### config.mk
export PLATFORM = ihp-sg13g2
export DESIGN_NAME = vector_item_streamer
export DESIGN_NICKNAME = d
export VERILOG_FILES = /design/src/rtl/vec_pkg.sv /design/src/rtl/vec_item_mux.sv /design/src/rtl/vector_item_streamer.sv
export SDC_FILE = /design/constraint.sdc
export NUM_CORES = 2
export LEC_CHECK = 0
export ABC_AREA = 0
export BUFFER_PORTS_ARGS = -buffer_cell sg13g2_buf_1
export CAP_MARGIN = 10
export CORE_ASPECT_RATIO = 0.75
export CORE_UTILIZATION = 51
export CTS_CLUSTER_DIAMETER = 120
export DETAILED_ROUTE_END_ITERATION = 16
export PLACE_DENSITY = 0.79
export SETUP_SLACK_MARGIN = 0.2
export SLEW_MARGIN = 20
export SYNTH_ARGS = -nofsm -noshare
export SYNTH_HDL_FRONTEND = slang
export SYNTH_SLANG_ARGS = --single-unit
export TNS_END_PERCENT = 30
### constraint.sdc
create_clock -name clk -period 1.2 [get_ports clk]
set_input_delay 0.12 -clock clk [delete_from_list [all_inputs] [get_ports clk]]
set_output_delay 0.12 -clock clk [all_outputs]
set_load 0.02 [all_outputs]
### src/rtl/vec_pkg.sv
// Shared definitions for the vector item units: default geometry, the
// streamer state encoding and width helpers for index/count fields.
package vec_pkg;

    localparam int VEC_I = 20;
    localparam int VEC_L = 32;

    typedef enum logic [1:0] {
        ST_IDLE   = 2'd0,
        ST_STREAM = 2'd1,
        ST_DONE   = 2'd2
    } state_e;

    function automatic int idx_width(input int n);
        return $clog2(n);
    endfunction

    // Two extra bits so one command can emit more than I items (repeats allowed).
    function automatic int cnt_width(input int n);
        return $clog2(n) + 2;
    endfunction

endpackage

### src/rtl/vec_item_mux.sv
// Parametrised I-to-1 item selector; any index past the end selects item I-1.
module vec_item_mux
    import vec_pkg::*;
#(
    parameter int I  = VEC_I,
    parameter int L  = VEC_L,
    parameter int AW = idx_width(I)
) (
    input  logic [I-1:0][L-1:0] vec_i,
    input  logic [AW-1:0]       sel_i,
    output logic [L-1:0]        item_o
);

    always_comb begin
        item_o = vec_i[I-1];
        if ({1'b0, sel_i} < (AW+1)'(I))
            item_o = vec_i[sel_i];
    end

endmodule

### src/rtl/vector_item_streamer.sv
// Snapshots a vector on start and streams base/stride/count-addressed items
// over a valid/ready interface, with abort and a one-cycle done pulse.
module vector_item_streamer
    import vec_pkg::*;
#(
    parameter  int I  = VEC_I,
    parameter  int L  = VEC_L,
    localparam int AW = idx_width(I),
    localparam int CW = cnt_width(I)
) (
    input  logic                 clk,
    input  logic                 rst,
    input  logic                 start,
    input  logic [I-1:0][L-1:0]  vector_in,
    input  logic [AW-1:0]        base,
    input  logic [AW-1:0]        stride,
    input  logic [CW-1:0]        count,
    input  logic                 abort,
    input  logic                 out_ready,
    output logic                 out_valid,
    output logic [L-1:0]         out_item,
    output logic [AW-1:0]        out_idx,
    output logic                 out_last,
    output logic                 busy,
    output logic                 done
);

    state_e               state_q;
    logic [I-1:0][L-1:0]  buf_q;
    logic [AW-1:0]        idx_q, stride_q;
    logic [CW-1:0]        rem_q;
    logic                 valid_q, last_q, busy_q, done_q;

    logic [AW:0]          idx_sum;
    logic [AW-1:0]        idx_d, base_clamp, stride_mod;
    logic                 xfer;

    // Comparisons run at AW+1 bits so a power-of-two I still compares correctly.
    always_comb begin
        idx_sum    = {1'b0, idx_q} + {1'b0, stride_q};
        idx_d      = idx_sum[AW-1:0];
        if (idx_sum >= (AW+1)'(I))
            idx_d = AW'(idx_sum - (AW+1)'(I));
        stride_mod = stride;
        if ({1'b0, stride} >= (AW+1)'(I))
            stride_mod = AW'({1'b0, stride} - (AW+1)'(I));
        base_clamp = base;
        if ({1'b0, base} >= (AW+1)'(I))
            base_clamp = AW'(I - 1);
        xfer = valid_q && out_ready;
    end

    always_ff @(posedge clk) begin
        if (rst) begin
            state_q  <= ST_IDLE;
            buf_q    <= '0;
            idx_q    <= '0;
            stride_q <= '0;
            rem_q    <= '0;
            valid_q  <= 1'b0;
            last_q   <= 1'b0;
            busy_q   <= 1'b0;
            done_q   <= 1'b0;
        end else begin
            done_q <= 1'b0;
            case (state_q)
                ST_IDLE: begin
                    if (start) begin
                        buf_q    <= vector_in;
                        stride_q <= stride_mod;
                        idx_q    <= base_clamp;
                        rem_q    <= count;
                        busy_q   <= 1'b1;
                        if (count == '0) begin
                            state_q <= ST_DONE;
                            done_q  <= 1'b1;
                        end else begin
                            state_q <= ST_STREAM;
                            valid_q <= 1'b1;
                            last_q  <= (count == CW'(1));
                        end
                    end
                end
                ST_STREAM: begin
                    if (abort) begin
                        state_q <= ST_IDLE;
                        valid_q <= 1'b0;
                        last_q  <= 1'b0;
                        busy_q  <= 1'b0;
                    end else if (xfer) begin
                        idx_q <= idx_d;
                        rem_q <= rem_q - 1'b1;
                        if (last_q) begin
                            state_q <= ST_DONE;
                            valid_q <= 1'b0;
                            last_q  <= 1'b0;
                            done_q  <= 1'b1;
                        end else begin
                            last_q <= (rem_q == CW'(2));
                        end
                    end
                end
                ST_DONE: begin
                    state_q <= ST_IDLE;
                    busy_q  <= 1'b0;
                end
                default: begin
                    state_q <= ST_IDLE;
                    valid_q <= 1'b0;
                    last_q  <= 1'b0;
                    busy_q  <= 1'b0;
                end
            endcase
        end
    end

    vec_item_mux #(.I(I), .L(L), .AW(AW)) u_mux (
        .vec_i  (buf_q),
        .sel_i  (idx_q),
        .item_o (out_item)
    );

    assign out_valid = valid_q;
    assign out_idx   = idx_q;
    assign out_last  = last_q;
    assign busy      = busy_q;
    assign done      = done_q;

endmodule

==> impl_metrics.yaml <==
pwr:
  power_density_nw_per_um2: 705
  cellLeakagePower_uw: 2.33
  vdd_drop_max_uv: 23100
global_routing:
  globalRoute.totalOverflow: 0
  grt_start_max_net_pins: 17
  grt_first_pass_wirelength_mm: 357
  antenna_found_initial: 2
  number_of_global_route_vias_before_repair: 39345
  gr-usage-all-layers: 0.224
placed_design:
  dp_worst_setup_slack_ns: -1.26
  detailed_place_hpwl_mm: 150
  placement.io_buffers: 702
  placed_area_um2: 76400
  globalplace.congestion: 0.561
cells_and_area:
  post_layout_inst_area_um2: 105000
  finish.utilization: 0.878
  layout.nets: 6875
  area.growth.synth_to_final_pct: 71.2
  layout-drive-gt1-share: 0.243
timing:
  fanout_violations: 1
  setup_ws_ns: -0.941
  tightestPinTransition_ns: 0.399
  setup_repair_after_global_routing_missed_its_margin: "true"
  fin_setup_tns_ns: -90.35
  worst_slew_margin_rel: 0.841
  number_of_max_slew_violations_in_the_final_report: 0
  finalHoldViolCount: 0
  finalCriticalPeriod_ns: 2.14
  finClkSkew_ns: 0.0153
  timing.final.crit_share: 1.78
  hold-worst-slack_ns: 0.0496
  fmax_ghz: 0.467
  setup_violations: 677
clock_tree:
  h-tree-depth: 4
  cts.root.buffer_cell: "sg13g2_buf_16"
  cts-root-to-sink-buffers: 3
  clock_tree_from_tritoncts: "done"
  clock_sinks: 663
  tritoncts.num_buffers: 100
  path_clk_slew_ns: 0.03
  worstSkewPairLatency_ns: 0.34
floorplanning:
  die_height_um: 335
  tapcell.inserted: 0
  row_count: 79
  core_area_um2: 119000
  boundaryPins: 703
  initial_core_util: 0.513
  design.die.area_um2: 146000
  floorplan.die.width_um: 435
setup_path:
  cp_top_family: "buffers and inverters"
  critical-path-slowest-cell: "sg13g2_o21ai_1"
  worst_path_most_repeated_cell: "sg13g2_buf_2"
  critPathMaxStageDelay_ns: 0.27
  crit-reg2reg-capture: "out_idx[3]"
  critPathBufInv: 5
  timing_worst_setup_path_type: "reg2out"
  worst_r2r_path_depth: 12
  worstPathCellList: "buf_16, buf_16, buf_2, buf_2, mux4_1, nand2_1, a21oi_2, a21oi_2, o21ai_1, buf_2"
  worstSetupStartpointType: "register"
  r2r-start: "out_idx[0]"
  ff2ff_setup_slack_ns: -0.79
  critical_path_peak_fanout: 8
  timing.critical_path.depth: 10
  endpoint_kind: "output pin"
  cp_data_required_time_ns: 1.08
  timing.critical_path.arrival_ns: 2.02
routing:
  vias: 46832
  drtAntennaViolNets: 0
  routed_via_density: 7.52
  drt_drc_violations_left: 0
  dr.pass1.iters: 8
  routed_wire_length_per_instance_um: 50.2
  drt_iter0_drc: 7571
  postRouteWirelength_mm: 313
synthesis:
  synth_area_leaders: "sg13g2_dfrbpq_1 53%, sg13g2_nand2_1 17%, sg13g2_a21oi_1 11%"
  synth.most_common_cell: "sg13g2_nand2_1"
  yosys_warnings: 1
  post_synth_instance_area_um2: 61200
  syn-instance-count: 3533
  synthXorXnorAreaFrac: 0.00118
  synth.cells.most_frequent: "1,400 x sg13g2_nand2_1, 724 x sg13g2_a21oi_1, 663 x sg13g2_dfrbpq_1"
  yosys-mux-area-fraction: 0.120
  synth-compound-area-share: 0.122
  yosys_most_used_dff: "sg13g2_dfrbpq_1"
  synth_sequential_area_ratio: 0.530
  combinational_family_with_the_most_area_after_synthesis: "simple AND/OR/NAND/NOR gates"
  synth.lib_cells_used.distinct: 35
  postSynthRegisterBits: 663
  synth_area_per_cell_um2: 17.3
  synth-simple-area-share: 0.180
  yosys.area.top_type_share: 0.530
  synthDominantAreaCellType: "sg13g2_dfrbpq_1"
min_path:
  worstHoldEndpoint: "buf_q[157]"
  hold-path-cell-count: 3
  worstHoldStart: "vector_in[157]"
  min-delay-path-class: "in2reg"
job:
  max_cap_violations: 0
run_status:
  failed_checks: "fanout limit, setup timing"
  status: "finished with violations"
## state kept, by name, summed over array words and instances (netlist names)
register and flops:
busy 1, rem_q 7, done 1, stride_q 5, out_valid 1, out_idx 5
buf_q 640, state_q 2, out_last 1
## final cells by class
cell class	instances	area (um2)
repair buffers	2230	32900
flip-flops and latches	663	32500
multi-input cells	2541	29400
fillers	2463	14500
clock buffers	113	5130
tie cells	663	4810
inverters	14	83.5
clock inverters	1	5.44
diodes	1	5.44
## where the power goes
| group | switching (uW) | total (uW) | internal, uW |
|---|---|---|---|
| registers | 1160 | 33400 | 32200 |
| clock network | 8200 | 21900 | 13700 |
| logic | 8860 | 18700 | 9860 |
## worst max-delay path by stage
stage               start            to  slack, ns
2_1_floorplan  out_idx[1]  out_item[25]       0.05
3_3_place_gp   out_idx[0]   out_item[9]      -0.50
3_5_place_dp   out_idx[1]   out_item[9]      -1.26
4_1_cts        out_idx[1]  out_item[11]      -0.77
5_1_grt        out_idx[0]  out_item[29]      -0.97
6_report       out_idx[1]  out_item[22]      -0.94
## worst reg2reg max path, stage delays in order (launching register included)
cell,delay [ns]
sg13g2_dfrbpq_2,0.28
sg13g2_buf_8,0.14
sg13g2_buf_16,0.09
sg13g2_buf_8,0.07
sg13g2_buf_16,0.06
sg13g2_nand2_2,0.07
sg13g2_o21ai_1,0.23
sg13g2_buf_2,0.18
sg13g2_buf_2,0.11
sg13g2_nand4_1,0.19
sg13g2_nand3_1,0.12
sg13g2_a221oi_1,0.14
sg13g2_o21ai_1,0.15
## logic make-up after synthesis
family	count (synthesis)
DFF	663
and+or+nand+nor	1492
buffers and inverters	328
xor gates and xnor gates	5
other	1
muxes	230
AOI/OAI and AO/OA	814
## cells in the final DEF, fill, tap and decap left out, types with 9 or more instances in the layout
cell type / instances
sg13g2_buf_1: 1009
sg13g2_nand2_1: 944
sg13g2_tiehi: 663
sg13g2_dfrbpq_1: 656
sg13g2_dlygate4sd3_1: 645
sg13g2_nand2_2: 457
sg13g2_a21oi_1: 409
sg13g2_a21oi_2: 315
sg13g2_buf_16: 305
sg13g2_buf_8: 178
sg13g2_mux4_1: 160
sg13g2_buf_2: 148
sg13g2_o21ai_1: 64
sg13g2_buf_4: 58
sg13g2_mux2_1: 38
sg13g2_mux2_2: 32
sg13g2_nor2_1: 21
sg13g2_inv_1: 13
sg13g2_a22oi_1: 12
sg13g2_nand4_1: 11
sg13g2_a221oi_1: 9
## timing repair
| item | in CTS | in global routing |
|---|---|---|
| resized for setup | 710 | 919 |
| setup endpoints to repair | 691 | 700 |
| setup buffers | 41 | 98 |
| pin swaps | 208 | 250 |
| endpoints found under the hold margin | 642 | 2 |
| hold buffers | 643 | 2 |
## routing by layer
layer   GRT usage  wire (um)
Metal5   0.000978       2870
Metal4      0.128      80300
Metal3      0.259     100000
Metal2      0.550     129000
## metrics by stage
stage,instances,total power [uW]
after floorplan,4195,39000
after global placement,5310,43100
after detailed placement,5328,43400
after CTS,6125,66900
after global routing,6226,74500
final,6226,74000
Power figures use the tool's default switching activity.
